[config.mk]
export PLATFORM = asap7
export DESIGN_NAME = input_port_controller_flat
export DESIGN_NICKNAME = d
export VERILOG_FILES = /design/src/rtl/noc_pkg.sv /design/src/rtl/input_port_controller_if.sv /design/src/rtl/flit_fifo.sv /design/src/rtl/input_port_controller.sv /design/src/flat_wrapper.sv
export SDC_FILE = /design/constraint.sdc
export NUM_CORES = 1
export LEC_CHECK = 0
export BUFFER_PORTS_ARGS = -buffer_cell BUFx2_ASAP7_75t_R
export CAP_MARGIN = 10
export CORE_ASPECT_RATIO = 0.9
export CORE_MARGIN = 1.2
export CORE_UTILIZATION = 45
export CORNER = BC
export DETAILED_ROUTE_END_ITERATION = 7
export PLACE_DENSITY = 0.77
export SKIP_CTS_REPAIR_TIMING = 1
export SYNTH_ARGS = -nofsm -noshare
export SYNTH_HDL_FRONTEND = slang
export SYNTH_SLANG_ARGS = --single-unit
[constraint.sdc]
# times in ps, capacitances in fF
create_clock -name clk -period 300 [get_ports clk]
set_input_delay 30 -clock clk [delete_from_list [all_inputs] [get_ports clk]]
set_output_delay 30 -clock clk [all_outputs]
set_load 10 [all_outputs]
[src/rtl/noc_pkg.sv]
// Shared mesh-router definitions: flit type codes, type-field width, input-port FSM
// states, debug view and the default destination-to-output routing map.
package noc_pkg;

    localparam logic [1:0] BODY     = 2'b00;
    localparam logic [1:0] HEAD     = 2'b01;
    localparam logic [1:0] TAIL     = 2'b10;
    localparam logic [1:0] HEADTAIL = 2'b11;

    // The type field occupies the top TYPE_W bits of every flit.
    localparam int TYPE_W = 2;

    typedef enum logic [1:0] {
        IDLE       = 2'd0,
        WAIT_GRANT = 2'd1,
        FORWARD    = 2'd2,
        RELEASE    = 2'd3
    } ipc_state_t;

    typedef struct packed {
        ipc_state_t  state;
        logic        fifo_full;
        logic        fifo_empty;
        logic [7:0]  fifo_count;
    } ipc_dbg_t;

    function automatic logic [63:0] default_route_table(input int n, input int outputs);
        int rw;
        rw = (outputs > 1) ? $clog2(outputs) : 1;
        default_route_table = '0;
        for (int d = 0; d < n; d++) begin
            default_route_table = default_route_table | (64'(d % outputs) << (d * rw));
        end
    endfunction

    function automatic logic is_head_type(input logic [1:0] t);
        return (t == HEAD) || (t == HEADTAIL);
    endfunction

    function automatic logic is_last_type(input logic [1:0] t);
        return (t == TAIL) || (t == HEADTAIL);
    endfunction

endpackage

[src/rtl/input_port_controller_if.sv]
// Bundle between one router input port controller, its upstream link and the
// switch control unit / crossbar.
interface input_port_controller_if #(
    parameter int DATA_WIDTH    = 8,
    parameter int REQUEST_WIDTH = 2
);
    // Flit handshakes: a flit moves on a clock edge where valid and ready are both
    // high; valid never depends combinationally on ready, data is stable while valid.
    logic [DATA_WIDTH-1:0]    dataIn;
    logic                     validIn;
    logic                     readyIn;
    logic [DATA_WIDTH-1:0]    dataOut;
    logic                     validOut;
    logic                     readyOut;
    logic                     routeReserveRequestValid;
    logic [REQUEST_WIDTH-1:0] routeReserveRequest;
    logic                     routeReserveStatus;
    logic                     PortReserved;
    logic                     routeRelieve;

    modport slave (
        input  dataIn, validIn, readyOut, routeReserveStatus, PortReserved,
        output readyIn, dataOut, validOut, routeReserveRequestValid,
               routeReserveRequest, routeRelieve
    );

    modport master (
        output dataIn, validIn, readyOut, routeReserveStatus, PortReserved,
        input  readyIn, dataOut, validOut, routeReserveRequestValid,
               routeReserveRequest, routeRelieve
    );

endinterface

[src/rtl/flit_fifo.sv]
// Power-of-two flit buffer with valid/ready on both sides; the head flit is
// presented on rd_data whenever the buffer is not empty.
module flit_fifo #(
    parameter int DATA_WIDTH = 8,
    parameter int FIFO_DEPTH = 4,
    localparam int PTR_W = $clog2(FIFO_DEPTH),
    localparam int CNT_W = PTR_W + 1
) (
    input  logic                  clk,
    input  logic                  rst,
    input  logic [DATA_WIDTH-1:0] wr_data,
    input  logic                  wr_valid,
    output logic                  wr_ready,
    output logic [DATA_WIDTH-1:0] rd_data,
    output logic                  rd_valid,
    input  logic                  rd_ready,
    output logic                  full,
    output logic                  empty,
    output logic [CNT_W-1:0]      count
);

    logic [DATA_WIDTH-1:0] mem_q [FIFO_DEPTH];
    logic [DATA_WIDTH-1:0] mem_d [FIFO_DEPTH];
    logic [PTR_W-1:0]      wr_ptr_q, wr_ptr_d;
    logic [PTR_W-1:0]      rd_ptr_q, rd_ptr_d;
    logic [CNT_W-1:0]      count_q, count_d;
    logic                  wr_fire;
    logic                  rd_fire;

    assign full     = (count_q == CNT_W'(FIFO_DEPTH));
    assign empty    = (count_q == '0);
    assign wr_ready = !full;
    assign rd_valid = !empty;
    assign rd_data  = mem_q[rd_ptr_q];
    assign count    = count_q;
    assign wr_fire  = wr_valid && wr_ready;
    assign rd_fire  = rd_valid && rd_ready;

    always_comb begin
        mem_d    = mem_q;
        wr_ptr_d = wr_ptr_q;
        rd_ptr_d = rd_ptr_q;
        if (wr_fire) begin
            mem_d[wr_ptr_q] = wr_data;
            wr_ptr_d        = wr_ptr_q + PTR_W'(1);
        end
        if (rd_fire) begin
            rd_ptr_d = rd_ptr_q + PTR_W'(1);
        end
        count_d = count_q + CNT_W'(wr_fire) - CNT_W'(rd_fire);
    end

    // Storage is cleared too so dataOut reads zero after reset.
    always_ff @(posedge clk or posedge rst) begin
        if (rst) begin
            for (int i = 0; i < FIFO_DEPTH; i++) begin
                mem_q[i] <= '0;
            end
            wr_ptr_q <= '0;
            rd_ptr_q <= '0;
            count_q  <= '0;
        end else begin
            mem_q    <= mem_d;
            wr_ptr_q <= wr_ptr_d;
            rd_ptr_q <= rd_ptr_d;
            count_q  <= count_d;
        end
    end

endmodule

[src/rtl/input_port_controller.sv]
// Router input port: buffers flits, routes the head flit, holds a path reservation
// and streams the packet to the crossbar. IPC_STATS_EN adds packet/flit counters.
module input_port_controller
    import noc_pkg::*;
#(
    parameter int N          = 4,
    parameter int OUTPUTS    = 4,
    parameter int DATA_WIDTH = 8,
    parameter int FIFO_DEPTH = 4,
    parameter logic [N*$clog2(OUTPUTS)-1:0] ROUTING_TABLE =
        (N*$clog2(OUTPUTS))'(default_route_table(N, OUTPUTS))
) (
    input  logic                    clk,
    input  logic                    rst,
    input_port_controller_if.slave  bus,
    output ipc_dbg_t                dbg
`ifdef IPC_STATS_EN
    ,
    output logic [15:0]             packetCount,
    output logic [15:0]             flitCount
`endif
);

    localparam int DEST_W        = $clog2(N);
    localparam int REQUEST_WIDTH = $clog2(OUTPUTS);
    localparam int CNT_W         = $clog2(FIFO_DEPTH) + 1;

    logic [DATA_WIDTH-1:0]    fifo_rd_data;
    logic                     fifo_nonempty;
    logic                     fifo_rd_ready;
    logic                     fifo_full;
    logic                     fifo_empty;
    logic [CNT_W-1:0]         fifo_count;

    logic [TYPE_W-1:0]        head_type;
    logic [DEST_W-1:0]        head_dest;
    logic [REQUEST_WIDTH-1:0] head_port;
    logic                     valid_out;
    logic                     xfer;
    logic                     discard;

    ipc_state_t               state_q, state_d;
    logic                     req_valid_q, req_valid_d;
    logic [REQUEST_WIDTH-1:0] req_port_q, req_port_d;
    logic                     relieve_q, relieve_d;

    flit_fifo #(
        .DATA_WIDTH (DATA_WIDTH),
        .FIFO_DEPTH (FIFO_DEPTH)
    ) u_fifo (
        .clk      (clk),
        .rst      (rst),
        .wr_data  (bus.dataIn),
        .wr_valid (bus.validIn),
        .wr_ready (bus.readyIn),
        .rd_data  (fifo_rd_data),
        .rd_valid (fifo_nonempty),
        .rd_ready (fifo_rd_ready),
        .full     (fifo_full),
        .empty    (fifo_empty),
        .count    (fifo_count)
    );

    assign head_type = fifo_rd_data[DATA_WIDTH-1 -: TYPE_W];
    assign head_dest = fifo_rd_data[DEST_W-1:0];
    assign head_port = ROUTING_TABLE[int'(head_dest)*REQUEST_WIDTH +: REQUEST_WIDTH];

    assign valid_out     = (state_q == FORWARD) && fifo_nonempty && bus.PortReserved;
    assign xfer          = valid_out && bus.readyOut;
    // Anything but a head flit reaching the front while idle is an orphan; drop it.
    assign discard       = (state_q == IDLE) && fifo_nonempty && !is_head_type(head_type);
    assign fifo_rd_ready = xfer || discard;

    always_comb begin
        state_d     = state_q;
        req_valid_d = req_valid_q;
        req_port_d  = req_port_q;
        relieve_d   = 1'b0;
        case (state_q)
            IDLE: begin
                if (fifo_nonempty && is_head_type(head_type)) begin
                    req_port_d  = head_port;
                    req_valid_d = 1'b1;
                    state_d     = WAIT_GRANT;
                end
            end
            WAIT_GRANT: begin
                if (bus.routeReserveStatus) begin
                    req_valid_d = 1'b0;
                    state_d     = FORWARD;
                end
            end
            FORWARD: begin
                if (xfer && is_last_type(head_type)) begin
                    relieve_d = 1'b1;
                    state_d   = RELEASE;
                end
            end
            RELEASE: begin
                state_d = IDLE;
            end
            default: state_d = IDLE;
        endcase
    end

    // req_port_q is only rewritten by the next head, so it outlives the relieve pulse.
    always_ff @(posedge clk or posedge rst) begin
        if (rst) begin
            state_q     <= IDLE;
            req_valid_q <= 1'b0;
            req_port_q  <= '0;
            relieve_q   <= 1'b0;
        end else begin
            state_q     <= state_d;
            req_valid_q <= req_valid_d;
            req_port_q  <= req_port_d;
            relieve_q   <= relieve_d;
        end
    end

    assign bus.dataOut                  = fifo_rd_data;
    assign bus.validOut                 = valid_out;
    assign bus.routeReserveRequestValid = req_valid_q;
    assign bus.routeReserveRequest      = req_port_q;
    assign bus.routeRelieve             = relieve_q;

    assign dbg.state      = state_q;
    assign dbg.fifo_full  = fifo_full;
    assign dbg.fifo_empty = fifo_empty;
    assign dbg.fifo_count = 8'(fifo_count);

`ifdef IPC_STATS_EN
    logic [15:0] packet_count_q, packet_count_d;
    logic [15:0] flit_count_q, flit_count_d;

    always_comb begin
        packet_count_d = packet_count_q;
        flit_count_d   = flit_count_q;
        if (relieve_q && (packet_count_q != 16'hFFFF)) begin
            packet_count_d = packet_count_q + 16'd1;
        end
        if (xfer && (flit_count_q != 16'hFFFF)) begin
            flit_count_d = flit_count_q + 16'd1;
        end
    end

    always_ff @(posedge clk or posedge rst) begin
        if (rst) begin
            packet_count_q <= '0;
            flit_count_q   <= '0;
        end else begin
            packet_count_q <= packet_count_d;
            flit_count_q   <= flit_count_d;
        end
    end

    assign packetCount = packet_count_q;
    assign flitCount   = flit_count_q;
`endif

endmodule

[src/flat_wrapper.sv]
// flat-port wrapper written by rule: the top's interface ports become plain ports
module input_port_controller_flat import noc_pkg::*;
#(
    parameter int N          = 4,
    parameter int OUTPUTS    = 4,
    parameter int DATA_WIDTH = 8,
    parameter int FIFO_DEPTH = 4,
    parameter logic [N*$clog2(OUTPUTS)-1:0] ROUTING_TABLE =
        (N*$clog2(OUTPUTS))'(default_route_table(N, OUTPUTS))
)
  (clk, rst, dbg, bus_dataIn, bus_validIn, bus_readyOut, bus_routeReserveStatus, bus_PortReserved, bus_readyIn, bus_dataOut, bus_validOut, bus_routeReserveRequestValid, bus_routeReserveRequest, bus_routeRelieve);
  input_port_controller_if #(.DATA_WIDTH(DATA_WIDTH), .REQUEST_WIDTH(2)) bus_i ();
  input  logic clk;
  input  logic rst;
  output ipc_dbg_t dbg;
  input wire logic [$bits(bus_i.dataIn)-1:0] bus_dataIn;
  input wire logic [$bits(bus_i.validIn)-1:0] bus_validIn;
  input wire logic [$bits(bus_i.readyOut)-1:0] bus_readyOut;
  input wire logic [$bits(bus_i.routeReserveStatus)-1:0] bus_routeReserveStatus;
  input wire logic [$bits(bus_i.PortReserved)-1:0] bus_PortReserved;
  output wire logic [$bits(bus_i.readyIn)-1:0] bus_readyIn;
  output wire logic [$bits(bus_i.dataOut)-1:0] bus_dataOut;
  output wire logic [$bits(bus_i.validOut)-1:0] bus_validOut;
  output wire logic [$bits(bus_i.routeReserveRequestValid)-1:0] bus_routeReserveRequestValid;
  output wire logic [$bits(bus_i.routeReserveRequest)-1:0] bus_routeReserveRequest;
  output wire logic [$bits(bus_i.routeRelieve)-1:0] bus_routeRelieve;
  assign bus_i.dataIn = bus_dataIn;
  assign bus_i.validIn = bus_validIn;
  assign bus_i.readyOut = bus_readyOut;
  assign bus_i.routeReserveStatus = bus_routeReserveStatus;
  assign bus_i.PortReserved = bus_PortReserved;
  assign bus_readyIn = bus_i.readyIn;
  assign bus_dataOut = bus_i.dataOut;
  assign bus_validOut = bus_i.validOut;
  assign bus_routeReserveRequestValid = bus_i.routeReserveRequestValid;
  assign bus_routeReserveRequest = bus_i.routeReserveRequest;
  assign bus_routeRelieve = bus_i.routeRelieve;
  input_port_controller #(.N(N), .OUTPUTS(OUTPUTS), .DATA_WIDTH(DATA_WIDTH), .FIFO_DEPTH(FIFO_DEPTH), .ROUTING_TABLE(ROUTING_TABLE)) u_core (.clk(clk), .rst(rst), .bus(bus_i), .dbg(dbg));
endmodule
==> summary.log, run 1 <==
INFO  route          m4RoutedLength=56um
INFO  route          dr.first_iter.drc_count=64
INFO  floorplanning  row_count=30
INFO  timing         setup_slack=27.8ps
INFO  finish         diodes=0
INFO  floorplanning  die_area=128um^2
INFO  pwr            ir_worst_vdd=10.2mV
INFO  route          detailedRoute.firstPassIterationCount=2
INFO  setup_path     maximum_net_fanout_on_the_critical_path=9
INFO  route          wl_m2=226um
INFO  timing         tightest_slew=110ps
INFO  setup_path     regToRegSetupSlack=28ps
INFO  floorplanning  floorplan.initialDensity=0.475
INFO  floorplanning  ioPinCount=40
INFO  timing         final.period_utilization=0.907
INFO  pwr            power_frac_seq=0.321
INFO  route          total_wirelength_of_the_detailed_routed_design=604um
INFO  clock_tree     clkLatencyLatePin=40ps
INFO  clock_tree     clock_path_buffers=2
INFO  finish         num-nets-final=329
INFO  floorplanning  fp.dieH=10.9um
INFO  synth          ranking_of_synthesized_cells_by_area=DFFASRHQNx1 (48%), NAND2x1 (10%), OA21x2 (9.4%)
INFO  setup_path     r2r-end=u_core.u_fifo.count[2]
INFO  synth          yosysSeqAreaShare=0.475
INFO  setup_path     timing.critical_path.slowest_stage_cell=DFFASRHQNx1
INFO  grt            grt_overflow_total=0
INFO  synth          synthesis.area=35.9um^2
INFO  timing         maximum_achievable_frequency=3670MHz
INFO  setup_path     cp.required=328ps
INFO  synth          yosys.area.top_type_share=0.475
INFO  setup_path     start_kind=register
INFO  timing         max_slew_margin=0.655
INFO  place          number_of_input_and_output_port_buffers_inserted=34
INFO  setup_path     crit_path_max_incr_delay=72ps
INFO  finish         layout.filler_cells=418
INFO  clock_tree     cts.sink_count=45
INFO  synth          synth.yosys.warnings=1
INFO  pwr            share_comb_of_total_power=0.609
INFO  pwr            power.switching=0.000728W
INFO  clock_tree     cts_tree=built
INFO  setup_path     arrival=300ps
INFO  grt            grt_start_max_net_pins=46
INFO  floorplanning  core_area=75.7um^2
INFO  route          highest_layer=M5
INFO  finish         area.growth.synth_to_final=13.8%
INFO  clock_tree     numCtsBuffers=5
INFO  timing         final.setup.tns=0ps
INFO  clock_tree     htree_levels=2
INFO  timing         finalMaxSlewViolations=0
INFO  route          drt-vias-per-instance=6.01
INFO  floorplanning  floorplan.die.width=11.8um
INFO  timing         timing.final.setup_violations=0
INFO  timing         fin_crit=272ps
INFO  timing         grt_setup_unrepaired=false
INFO  place          placed_cells=367
INFO  pwr            switching_share=0.463
INFO  pwr            clockPowerShare=0.070
INFO  timing         final.setup_skew=3.61ps
INFO  synth          netlist-cell-type-count=31
INFO  finish         regArea=17.1um^2
INFO  clock_tree     clock_tree_root_buffer_cell=BUFx2
INFO  setup_path     critical_path.endpoint_type=register
INFO  synth          synth_seq_cells=45
INFO  setup_path     cp-endpoint=u_core.u_fifo.count[2]
INFO  grt            globalRouteTotalUtil=0.0609
INFO  pwr            fin_total_pwr=0.00157W
INFO  setup_path     worst_reg_to_reg_path_cell_count=7
INFO  synth          synth_largest_area_cell=DFFASRHQNx1
INFO  synth          gate_count_of_the_mapped_netlist=243
INFO  grt            grt_pass1_wl=1.01mm
INFO  setup_path     cell_mode_on_critical_path=XNOR2x2
INFO  pwr            internal_power=0.000842W
INFO  place          detailedPlacementHpwl=450um
INFO  setup_path     timing.critical_path.from=u_core.u_fifo.rd_ptr_q[1]
INFO  setup_path     timing.rr.start=u_core.u_fifo.rd_ptr_q[1]
INFO  route          vias=2249
INFO  hold_path      timing.hold.worst.class=input pin to register
INFO  timing         report.final.hold_viol_count=0
INFO  place          dp_slack=30.5ps
INFO  finish         final-instance-count-excl-fill=374
INFO  route          wire_per_inst=1.61um
INFO  finish         final_design_utilization=0.540
INFO  pwr            power_leakage=19.7nW
INFO  place          place_congestion=0.554
INFO  status         status=completed
INFO  job            max-cap-violations=0
INFO  finish         total_area_of_multi_input_combinational_cells=15.2um^2
INFO  setup_path     critical_path.cell_chain=OA211x2, OR4x2, AND4x1, AO21x1, FAx1, XNOR2x2, XNOR2x2
INFO  route          ant_nets=0
INFO  pwr            power_per_standard_cell_area=38400nW/um^2
INFO  grt            first_global_vias=2146
INFO  route          m3_wirelength=289um
INFO  clock_tree     clk_transition_reported_paths=28ps
INFO  route          drcViolationCount=0
INFO  setup_path     critPathKind=register to register
INFO  finish         drive_gt1_frac=0.357
INFO  synth          postSynthAreaPerCell=0.148um^2
==> cell usage in the layout, fill, tap and decap left out <==
cell / Yosys / final
NAND2x2: 3 / 3
AND4x2: 1 / 1
AND3x1: 2 / 2
OR4x2: 1 / 1
TIELOx1: 1 / 5
XNOR2x2: 4 / 4
BUFx3: 4 / 3
INVx1: 23 / 23
BUFx8: 0 / 1
OR2x2: 7 / 7
OA22x2: 1 / 1
OAI21x1: 8 / 8
OA21x2: 33 / 33
XNOR2x1: 3 / 3
OR4x1: 2 / 2
AO32x1: 1 / 1
BUFx2: 8 / 40
AO21x1: 14 / 14
NAND2x1: 42 / 42
AOI21x1: 1 / 1
AND2x2: 4 / 4
OA211x2: 9 / 9
INVx2: 3 / 3
INVx6: 1 / 1
NAND3x2: 1 / 1
AND4x1: 3 / 3
OR3x1: 4 / 4
FAx1: 1 / 1
NOR2x1: 3 / 3
DFFASRHQNx1: 45 / 45
TIEHIx1: 1 / 45
==> logic make-up after synthesis <==
| kind of cell | share of synthesized area |
|---|---|
| adder cells (fa/ha/maj) | 0.00568 |
| other | 0.00244 |
| AO/OA/AOI/OAI | 0.194 |
| flip-flops | 0.475 |
| buffers and inverters | 0.0987 |
| AND/OR/NAND/NOR | 0.192 |
| XOR/XNOR | 0.0325 |
==> cell type report <==
type	instances	area share
Sequential cell	45	0.417
Tap cell	60	0.0428
Tie cell	50	0.0535
Multi-Input combinational cell	148	0.372
Timing Repair Buffer	37	0.0671
Inverter	27	0.0318
Clock buffer	7	0.0150
==> how the worst min path moves through the flow <==
stage	from	end	slack [ps]	depth (start not counted)
floorplan	bus_dataIn[7]	u_core.u_fifo.mem_q[7]	35	1
global placement	u_core.u_fifo.mem_q[21]	u_core.u_fifo.mem_q[21]	47	2
detailed placement	u_core.u_fifo.mem_q[21]	u_core.u_fifo.mem_q[21]	47	2
CTS	bus_dataIn[4]	u_core.u_fifo.mem_q[4]	4	2
global route	bus_dataIn[2]	u_core.u_fifo.mem_q[2]	2	2
finish	bus_dataIn[4]	u_core.u_fifo.mem_q[12]	5	2
==> power by group through the flow <==
stage | Sequential (W) | Clock (W) | Combinational (W)
4_1_cts | 0.000506 | 0.000111 | 0.000962
6_report | 0.000505 | 0.000109 | 0.000956
5_1_grt | 0.000514 | 0.000117 | 0.000996
2_1_floorplan | 0.000484 | 0 | 0.000908
3_3_place_gp | 0.000511 | 0 | 0.000953
3_5_place_dp | 0.000513 | 0 | 0.000960
==> critical path, delay by kind of cell, from the launching register on <==
kind,cells,cell delay [ps]
adder cells (fa/ha/maj),1,18
flip-flops,1,72
AO/OA/AOI/OAI,2,66
XOR/XNOR,2,49
AND/OR/NAND/NOR,2,55
==> flip-flops by register name, summed over array words and instances (netlist names) <==
| register | cells |
|---|---|
| u_core.u_fifo.count | 3 |
| u_core.u_fifo.rd_ptr_q | 2 |
| u_core.u_fifo.wr_ptr_q | 2 |
| u_core.bus.routeReserveRequestValid | 1 |
| u_core.bus.routeRelieve | 1 |
| u_core.bus.routeReserveRequest | 2 |
| u_core.state_q | 2 |
| u_core.u_fifo.mem_q | 32 |
==> cells in the mapped netlist <==
library cell,instances
BUFx2,8
FAx1,1
INVx6,1
TIEHIx1,1
NOR2x1,3
OA21x2,33
NAND3x2,1
AND2x2,4
XNOR2x1,3
BUFx3,4
OR4x1,2
AO21x1,14
AND4x1,3
AND4x2,1
NAND2x2,3
OR4x2,1
AOI21x1,1
OA211x2,9
OAI21x1,8
AND3x1,2
OA22x2,1
XNOR2x2,4
BUFx6f,9
TIELOx1,1
INVx2,3
OR2x2,7
DFFASRHQNx1,45
NAND2x1,42
OR3x1,4
AO32x1,1
INVx1,23
==> per-layer routing <==
metal | vias to the layer above | global-route usage
M1 | 865 | -
M3 | 124 | 0.115
M2 | 1227 | 0.139
M5 | 0 | 0.0239
M4 | 33 | 0.0214
M6 | 0 | 0
M7 | - | 0
==> metrics by stage <==
stage	cell area [um^2]	hold WS, ps
3_5_place_dp	40.3	46.9
4_1_cts	40.9	4.50
6_report	40.9	4.96
2_1_floorplan	38.0	34.9
3_3_place_gp	40.3	47.0
5_1_grt	40.9	2.07
No activity file was read; power rests on OpenSTA's default activity.
==> inputs of run 2 (changes only) <==
SYNTH_HIERARCHICAL = 1   (was unset)
SYNTH_MINIMUM_KEEP_SIZE = 0   (was unset)
==> run 2 against run 1 <==
  * Global-route usage rose by 0.23 points
  * Largest power group unchanged
  * Clock power is 8% higher
  * Die area up 0.46%
  * Register-to-register slack worse by 4 ps
==> summary.log, run 2 <==
INFO  status         status=completed
INFO  place          detailedPlacementHpwl=466um [+3.4%]
INFO  synth          synth_largest_area_cell=DFFASRHQNx1
INFO  timing         finalHoldWorstSlack=2.51ps [-2.45 ps]
INFO  timing         grt_setup_unrepaired=false
INFO  setup_path     r2r-end=u_core/u_fifo/count[2]
INFO  route          drt-vias-per-instance=6.27 [+4.3%]
INFO  synth          yosys.area.top_type_share=0.472 [-0.00268]
INFO  setup_path     critPathKind=register to register
INFO  finish         diodes=0 [unchanged]
INFO  setup_path     timing.rr.start=u_core/u_fifo/rd_ptr_q[0]
INFO  setup_path     worst_reg_to_reg_path_cell_count=11 [+4]
INFO  route          wire_per_inst=1.63um [+1.1%]
INFO  grt            grt_overflow_total=0 [unchanged]
INFO  setup_path     start_kind=register
INFO  grt            globalRouteTotalUtil=0.0632 [+0.00230]
INFO  synth          postSynthAreaPerCell=0.141um^2 [-4.5%]
INFO  floorplanning  fp.dieH=10.9um [+0.23%]
INFO  clock_tree     cts.sink_count=45 [unchanged]
INFO  setup_path     regToRegSetupSlack=24ps [-4 ps]
INFO  synth          synthesis.area=36.1um^2 [+0.57%]
INFO  setup_path     cp.required=328ps [about the same]
INFO  timing         maximum_achievable_frequency=3630MHz [-1.3%]
INFO  clock_tree     cts_tree=built
INFO  floorplanning  row_count=30 [unchanged]
INFO  route          ant_nets=0 [unchanged]
INFO  route          drcViolationCount=0 [unchanged]
INFO  timing         timing.final.setup_violations=0 [unchanged]
INFO  place          number_of_input_and_output_port_buffers_inserted=34 [unchanged]
INFO  grt            first_global_vias=2345 [+9.3%]
INFO  finish         drive_gt1_frac=0.359 [+0.00259]
INFO  setup_path     critical_path.endpoint_type=register
INFO  synth          ranking_of_synthesized_cells_by_area=DFFASRHQNx1 (47%), OA21x2 (11%), NAND2x1 (11%)
INFO  route          detailedRoute.firstPassIterationCount=4 [+2]
INFO  floorplanning  core_area=76.1um^2 [+0.58%]
INFO  finish         layout_commonest_cell=NAND2x1
INFO  floorplanning  ioPinCount=40 [unchanged]
INFO  timing         max_slew_margin=0.669 [+0.0133]
INFO  setup_path     arrival=304ps [+4 ps]
INFO  route          total_wirelength_of_the_detailed_routed_design=643um [+6.5%]
INFO  hold_path      timing.hold.worst.class=input pin to asynchronous set/reset pin
INFO  synth          synth.most_common_cell=NAND2x1
INFO  synth          async_flop_share=1.00 [unchanged]
INFO  finish         largest_register_ffs=32 [unchanged]
INFO  place          place_congestion=0.543 [-2.0%]
INFO  pwr            power_leakage=20.0nW [+1.4%]
INFO  floorplanning  die_area=129um^2 [+0.46%]
INFO  clock_tree     clock_path_buffers=2 [unchanged]
INFO  clock_tree     clk_transition_reported_paths=30ps [+2 ps]
INFO  clock_tree     clkLatencyLatePin=41ps [about the same]
INFO  synth          yosysSeqAreaShare=0.472 [-0.00268]
INFO  clock_tree     numCtsBuffers=5 [unchanged]
INFO  route          dr.first_iter.drc_count=64 [unchanged]
INFO  pwr            ir_worst_vdd=9.84mV [-3.8%]
INFO  clock_tree     clock_tree_root_buffer_cell=BUFx2
INFO  timing         fin_crit=276ps [+3.56 ps]
INFO  synth          synth_ff_type=DFFASRHQNx1
INFO  floorplanning  floorplan.die.width=11.8um [+0.23%]
INFO  timing         tightest_slew=106ps [-4.27 ps]
INFO  synth          synth.yosys.warnings=34 [+33]
INFO  grt            grt_start_max_net_pins=25 [-46%]
INFO  finish         max_flop_register=u_core/u_fifo/mem_q
INFO  grt            grt_pass1_wl=1.06mm [+5.2%]
INFO  timing         final.setup_skew=3.66ps [+0.0480 ps]
INFO  job            max-cap-violations=0 [unchanged]
INFO  synth          synth_seq_cells=45 [unchanged]
INFO  pwr            power_per_standard_cell_area=38300nW/um^2 [-0.40%]
INFO  timing         finalMaxSlewViolations=0 [unchanged]
INFO  floorplanning  floorplan.initialDensity=0.475 [about the same]
INFO  finish         final_cell_mix=NAND2x1 (46), DFFASRHQNx1 (45), TIEHIx1 (45)
INFO  finish         area.growth.synth_to_final=16.4%
INFO  synth          netlist-cell-type-count=27 [-13%]
INFO  timing         report.final.hold_viol_count=0 [unchanged]
INFO  synth          gate_count_of_the_mapped_netlist=256 [+5.3%]
INFO  finish         num-nets-final=348 [+5.8%]
INFO  timing         final.setup.tns=0ps [unchanged]
INFO  clock_tree     htree_levels=2 [unchanged]
INFO  route          vias=2472 [+9.9%]
INFO  setup_path     maximum_net_fanout_on_the_critical_path=6 [-3]
INFO  timing         final.period_utilization=0.919 [+0.0119]
INFO  synth          ys_top_cells_by_count=NAND2x1 (46), DFFASRHQNx1 (45), OA21x2 (40)
[run 2: changes by cell type after synthesis, sizes merged, moves of 3 or more]
| cell | change |
|---|---|
| INV | +9 |
| AND3 | +7 |
| OA21 | +7 |
| OAI21 | -6 |
| OR2 | -5 |
| AO21 | +4 |
| AOI21 | +3 |
| OR4 | -3 |
| XNOR2 | -3 |
[run 2: kinds of logic (layout without fill, tap and decap cells)]
| group | Yosys count | after routing | share of synthesized area |
|---|---|---|---|
| AND/OR/NAND/NOR | 67 | 67 | 0.166 |
| AO/OA/AOI/OAI | 78 | 78 | 0.229 |
| buffers and inverters | 56 | 87 | 0.0965 |
| adder cells (fa/ha/maj) | 1 | 1 | 0.00565 |
| XOR/XNOR | 6 | 6 | 0.0266 |
| flip-flops | 45 | 45 | 0.472 |
| other | 3 | 50 | 0.00363 |
[run 2: worst max-delay path by stage]
stage                                    from                      to  slack [ps]  cells after the start
global placement    u_core/u_fifo/rd_ptr_q[0]  u_core/u_fifo/count[2]          33                     11
detailed placement  u_core/u_fifo/rd_ptr_q[0]  u_core/u_fifo/count[2]          30                     11
floorplan           u_core/u_fifo/rd_ptr_q[0]  u_core/u_fifo/count[2]         0.4                     13
CTS                 u_core/u_fifo/rd_ptr_q[0]  u_core/u_fifo/count[2]          26                     11
global route        u_core/u_fifo/rd_ptr_q[0]  u_core/u_fifo/count[2]          18                     11
finish              u_core/u_fifo/rd_ptr_q[0]  u_core/u_fifo/count[2]          24                     11
[run 2: report_power, final]
part	switching, W	internal [W]
logic	0.000572	0.000431
clock network	0.0000744	0.0000438
registers	0.0000911	0.000396
total	0.000737	0.000871
[run 2: cell type report]
class	instances	area, um^2
clock inverter	1	0.0729
tap	60	1.75
tie	50	2.19
clock buffer	7	0.612
fill	416	34.1
inverter	36	1.65
sequential	45	17.1
multi-input combinational	152	15.5
timing repair buffer	43	3.25
[run 2: metal layers]
layer	vias to the layer above	routed length, um	global-route usage
M5	0	21	0.0192
M7	-	0	0
M2	1384	250	0.151
M1	918	-	-
M3	144	304	0.119
M4	26	66	0.0214
M6	0	0	0
[run 2: metrics by stage]
step / setup slack [ps] / cell area [um^2] / std cells / util / power, W
final: 24.3 / 42.0 / 394 / 0.552 / 0.00161
after global routing: 18.5 / 42.0 / 394 / 0.552 / 0.00166
after CTS: 25.6 / 42.0 / 393 / 0.551 / 0.00161
after detailed placement: 30.4 / 41.3 / 385 / 0.542 / 0.00150
after global placement: 33.2 / 41.3 / 385 / 0.542 / 0.00149
after floorplan: 0.358 / 38.3 / 303 / - / 0.00138
[run 2: critical path, stage by stage, from the launching register on]
cell and delay (ps):
DFFASRHQNx1 60, NAND2x1 8, OA211x2 26, AO21x2 21
NOR2x1 7, OA211x2 24, INVx1 11, OR2x2 20
AO21x1 19, FAx1 18, XNOR2x2 28, XNOR2x2 20
==> inputs of run 3 (changes only) <==
CORE_MARGIN = unset   (was 1.2)
PLACE_DENSITY = 0.67   (was 0.77)
==> run 3 against run 2 <==
  * Fmax increased by 0.94%
  * Sequential power decreased by 2%
  * Sequential share of layout area decreased by 0.13 points
  * Via count decreased by 3.1%
  * Critical endpoint unchanged
  * Largest cell class unchanged
==> summary.log, run 3 (synthesis results as in run 2) <==
INFO  status         status=completed
INFO  finish         total_area_of_multi_input_combinational_cells=15.5um^2 [unchanged]
INFO  hold_path      timing.hold.worst.class=input pin to asynchronous set/reset pin
INFO  clock_tree     clkLatencyLatePin=41ps [about the same]
INFO  timing         final.period_utilization=0.910 [-0.00858]
INFO  setup_path     crit_path_max_incr_delay=60ps [about the same]
INFO  pwr            internal_power=0.000878W [+0.76%]
INFO  grt            grt_pass1_wl=1.03mm [-3.4%]
INFO  floorplanning  floorplan.die.width=11.4um [-3.4%]
INFO  setup_path     maximum_net_fanout_on_the_critical_path=6 [unchanged]
INFO  route          total_wirelength_of_the_detailed_routed_design=627um [-2.5%]
INFO  job            max-cap-violations=0 [unchanged]
INFO  pwr            power_per_standard_cell_area=38200nW/um^2 [-0.18%]
INFO  clock_tree     clock_path_buffers=2 [unchanged]
INFO  timing         tightest_slew=141ps [+35.4 ps]
INFO  pwr            power.switching=0.000733W [-0.62%]
INFO  finish         num-nets-final=349 [+0.29%]
INFO  clock_tree     clk_transition_reported_paths=30ps [about the same]
INFO  floorplanning  die_area=120um^2 [-6.9%]
INFO  clock_tree     cts_tree=built
INFO  pwr            power_frac_seq=0.297 [-0.006]
INFO  setup_path     critPathKind=register to register
INFO  floorplanning  core_area=78.6um^2 [+3.3%]
INFO  place          detailedPlacementHpwl=442um [-5.0%]
INFO  grt            grt_start_max_net_pins=22 [-12%]
INFO  clock_tree     numCtsBuffers=5 [unchanged]
INFO  setup_path     cp_top_delay_family=compound AO/OA/AOI/OAI gates
INFO  route          ant_nets=0 [unchanged]
INFO  setup_path     cp.buffers_inverters=1 [unchanged]
INFO  timing         finalMaxSlewViolations=0 [unchanged]
INFO  finish         regArea=17.1um^2 [unchanged]
INFO  setup_path     arrival=303ps [about the same]
INFO  route          detailedRoute.firstPassIterationCount=3 [-1]
INFO  setup_path     cp.required=330ps [+2 ps]
INFO  finish         final_cell_mix=NAND2x1 (46), DFFASRHQNx1 (45), TIEHIx1 (45)
INFO  floorplanning  ioPinCount=40 [unchanged]
INFO  floorplanning  row_count=31 [+3.3%]
INFO  setup_path     timing.critical_path.slowest_stage_cell=DFFASRHQNx1
INFO  pwr            clockPowerShare=0.075 [about the same]
INFO  pwr            ir_worst_vdd=6.62mV [-33%]
INFO  route          drt-vias-per-instance=6.05 [-3.6%]
INFO  finish         diodes=0 [unchanged]
INFO  timing         setup_slack=26.9ps [+2.58 ps]
INFO  pwr            share_comb_of_total_power=0.628 [+0.004]
INFO  finish         layout_commonest_cell=NAND2x1
INFO  place          place_congestion=0.505 [-7.1%]
INFO  floorplanning  floorplan.initialDensity=0.459 [-0.0153]
INFO  timing         grt_setup_unrepaired=false
INFO  clock_tree     htree_levels=2 [unchanged]
INFO  pwr            power_leakage=20.1nW [+0.49%]
INFO  timing         report.final.hold_viol_count=0 [unchanged]
INFO  route          dr.first_iter.drc_count=83 [+30%]
INFO  grt            grt_overflow_total=0 [unchanged]
INFO  floorplanning  fp.dieH=10.5um [-3.7%]
INFO  timing         maximum_achievable_frequency=3660MHz [+0.94%]
INFO  setup_path     critical_path.cell_chain=NAND2x1, OA211x2, AO21x2, NOR2x1, OA211x2, INVx1, OR2x2, AO21x1, FAx1, XNOR2x2, XNOR2x2
INFO  route          wire_per_inst=1.58um [-3.0%]
INFO  timing         final.setup_skew=3.88ps [+0.220 ps]
INFO  place          number_of_input_and_output_port_buffers_inserted=34 [unchanged]
INFO  grt            globalRouteTotalUtil=0.0657 [+0.00242]
INFO  timing         final.setup.tns=0ps [unchanged]
INFO  finish         area.growth.synth_to_final=16.8%
INFO  timing         max_slew_margin=0.558 [-0.111]
INFO  route          vias=2396 [-3.1%]
INFO  finish         drive_gt1_frac=0.359 [unchanged]
INFO  grt            first_global_vias=2222 [-5.2%]
INFO  place          dp_slack=30.8ps [+0.369 ps]
INFO  timing         fin_crit=273ps [-2.58 ps]
INFO  route          drcViolationCount=0 [unchanged]
INFO  finish         max_flop_register=u_core/u_fifo/mem_q
INFO  clock_tree     clock_tree_root_buffer_cell=BUFx2
INFO  finish         largest_register_ffs=32 [unchanged]
INFO  pwr            switching_share=0.455 [-0.00342]
INFO  setup_path     start_kind=register
INFO  setup_path     critical_path.endpoint_type=register
INFO  finish         layout.filler_cells=447 [+7.5%]
INFO  timing         timing.final.setup_violations=0 [unchanged]
INFO  clock_tree     cts.sink_count=45 [unchanged]
==> run 3: changes by cell type in the layout (fill, tap and decap cells not counted) <==
cell,change
BUFx3,+1
BUFx8,-1
BUFx2,-1
BUFx12,+1
==> run 3: cell type report <==
cell class / instances / area share
Clock inverter: 1 / 0.00173
Clock buffer: 6 / 0.0142
Tap cell: 62 / 0.0429
Timing Repair Buffer: 44 / 0.0792
Inverter: 36 / 0.0391
Multi-Input combinational cell: 152 / 0.367
Sequential cell: 45 / 0.405
Tie cell: 50 / 0.0519
==> run 3: per-layer routing <==
| layer | share of wire | vias to the layer above | GRT usage | routed length, um |
|---|---|---|---|---|
| M7 | 0 | - | 0 | 0 |
| M3 | 0.48 | 127 | 0.133 | 300 |
| M6 | 0 | 0 | 0 | 0 |
| M1 | - | 919 | - | - |
| M4 | 0.085 | 31 | 0.0157 | 53 |
| M2 | 0.40 | 1319 | 0.149 | 248 |
| M5 | 0.040 | 0 | 0.0230 | 25 |
==> run 3: stage by stage <==
stage	hold WS (ps)	power, W	util	std cells	instance area (um^2)
after detailed placement	38.5	0.00150	0.527	388	41.4
final	3.76	0.00161	0.536	396	42.2
after floorplan	27.6	0.00138	-	303	38.3
after CTS	-7.91	0.00162	0.535	395	42.1
after global routing	2.28	0.00166	0.536	396	42.2
after global placement	38.3	0.00150	0.527	388	41.4
==> run 3: path summary, 6_finish.rpt <==
check / from / end / slack, ps / depth (start not counted)
hold / removal: rst / u_core/state_q[0] / 4 / 3
min in group clk: bus_dataIn[3] / u_core/u_fifo/mem_q[11] / 4 / 2
setup reg to reg: u_core/u_fifo/rd_ptr_q[0] / u_core/u_fifo/count[2] / 27 / 11
max in group asynchronous: rst / u_core/u_fifo/wr_ptr_q[1] / 195 / 4
hold reg to reg: u_core/bus.routeReserveRequestValid / u_core/bus.routeReserveRequestValid / 38 / 1
setup / recovery: u_core/u_fifo/rd_ptr_q[0] / u_core/u_fifo/count[2] / 27 / 11
==> run 3: power groups by stage <==
stage,Combinational [W],Clock [W],Sequential (W)
floorplan,0.000899,0,0.000484
global route,0.00105,0.000127,0.000484
finish,0.00101,0.000121,0.000478
global placement,0.00101,0,0.000485
detailed placement,0.00101,0,0.000486
CTS,0.00102,0.000121,0.000478
==> run 3: tightest hold or removal path, cell delays in order <==
cell and delay [ps]:
BUFx2 10, BUFx2 13, INVx1 17
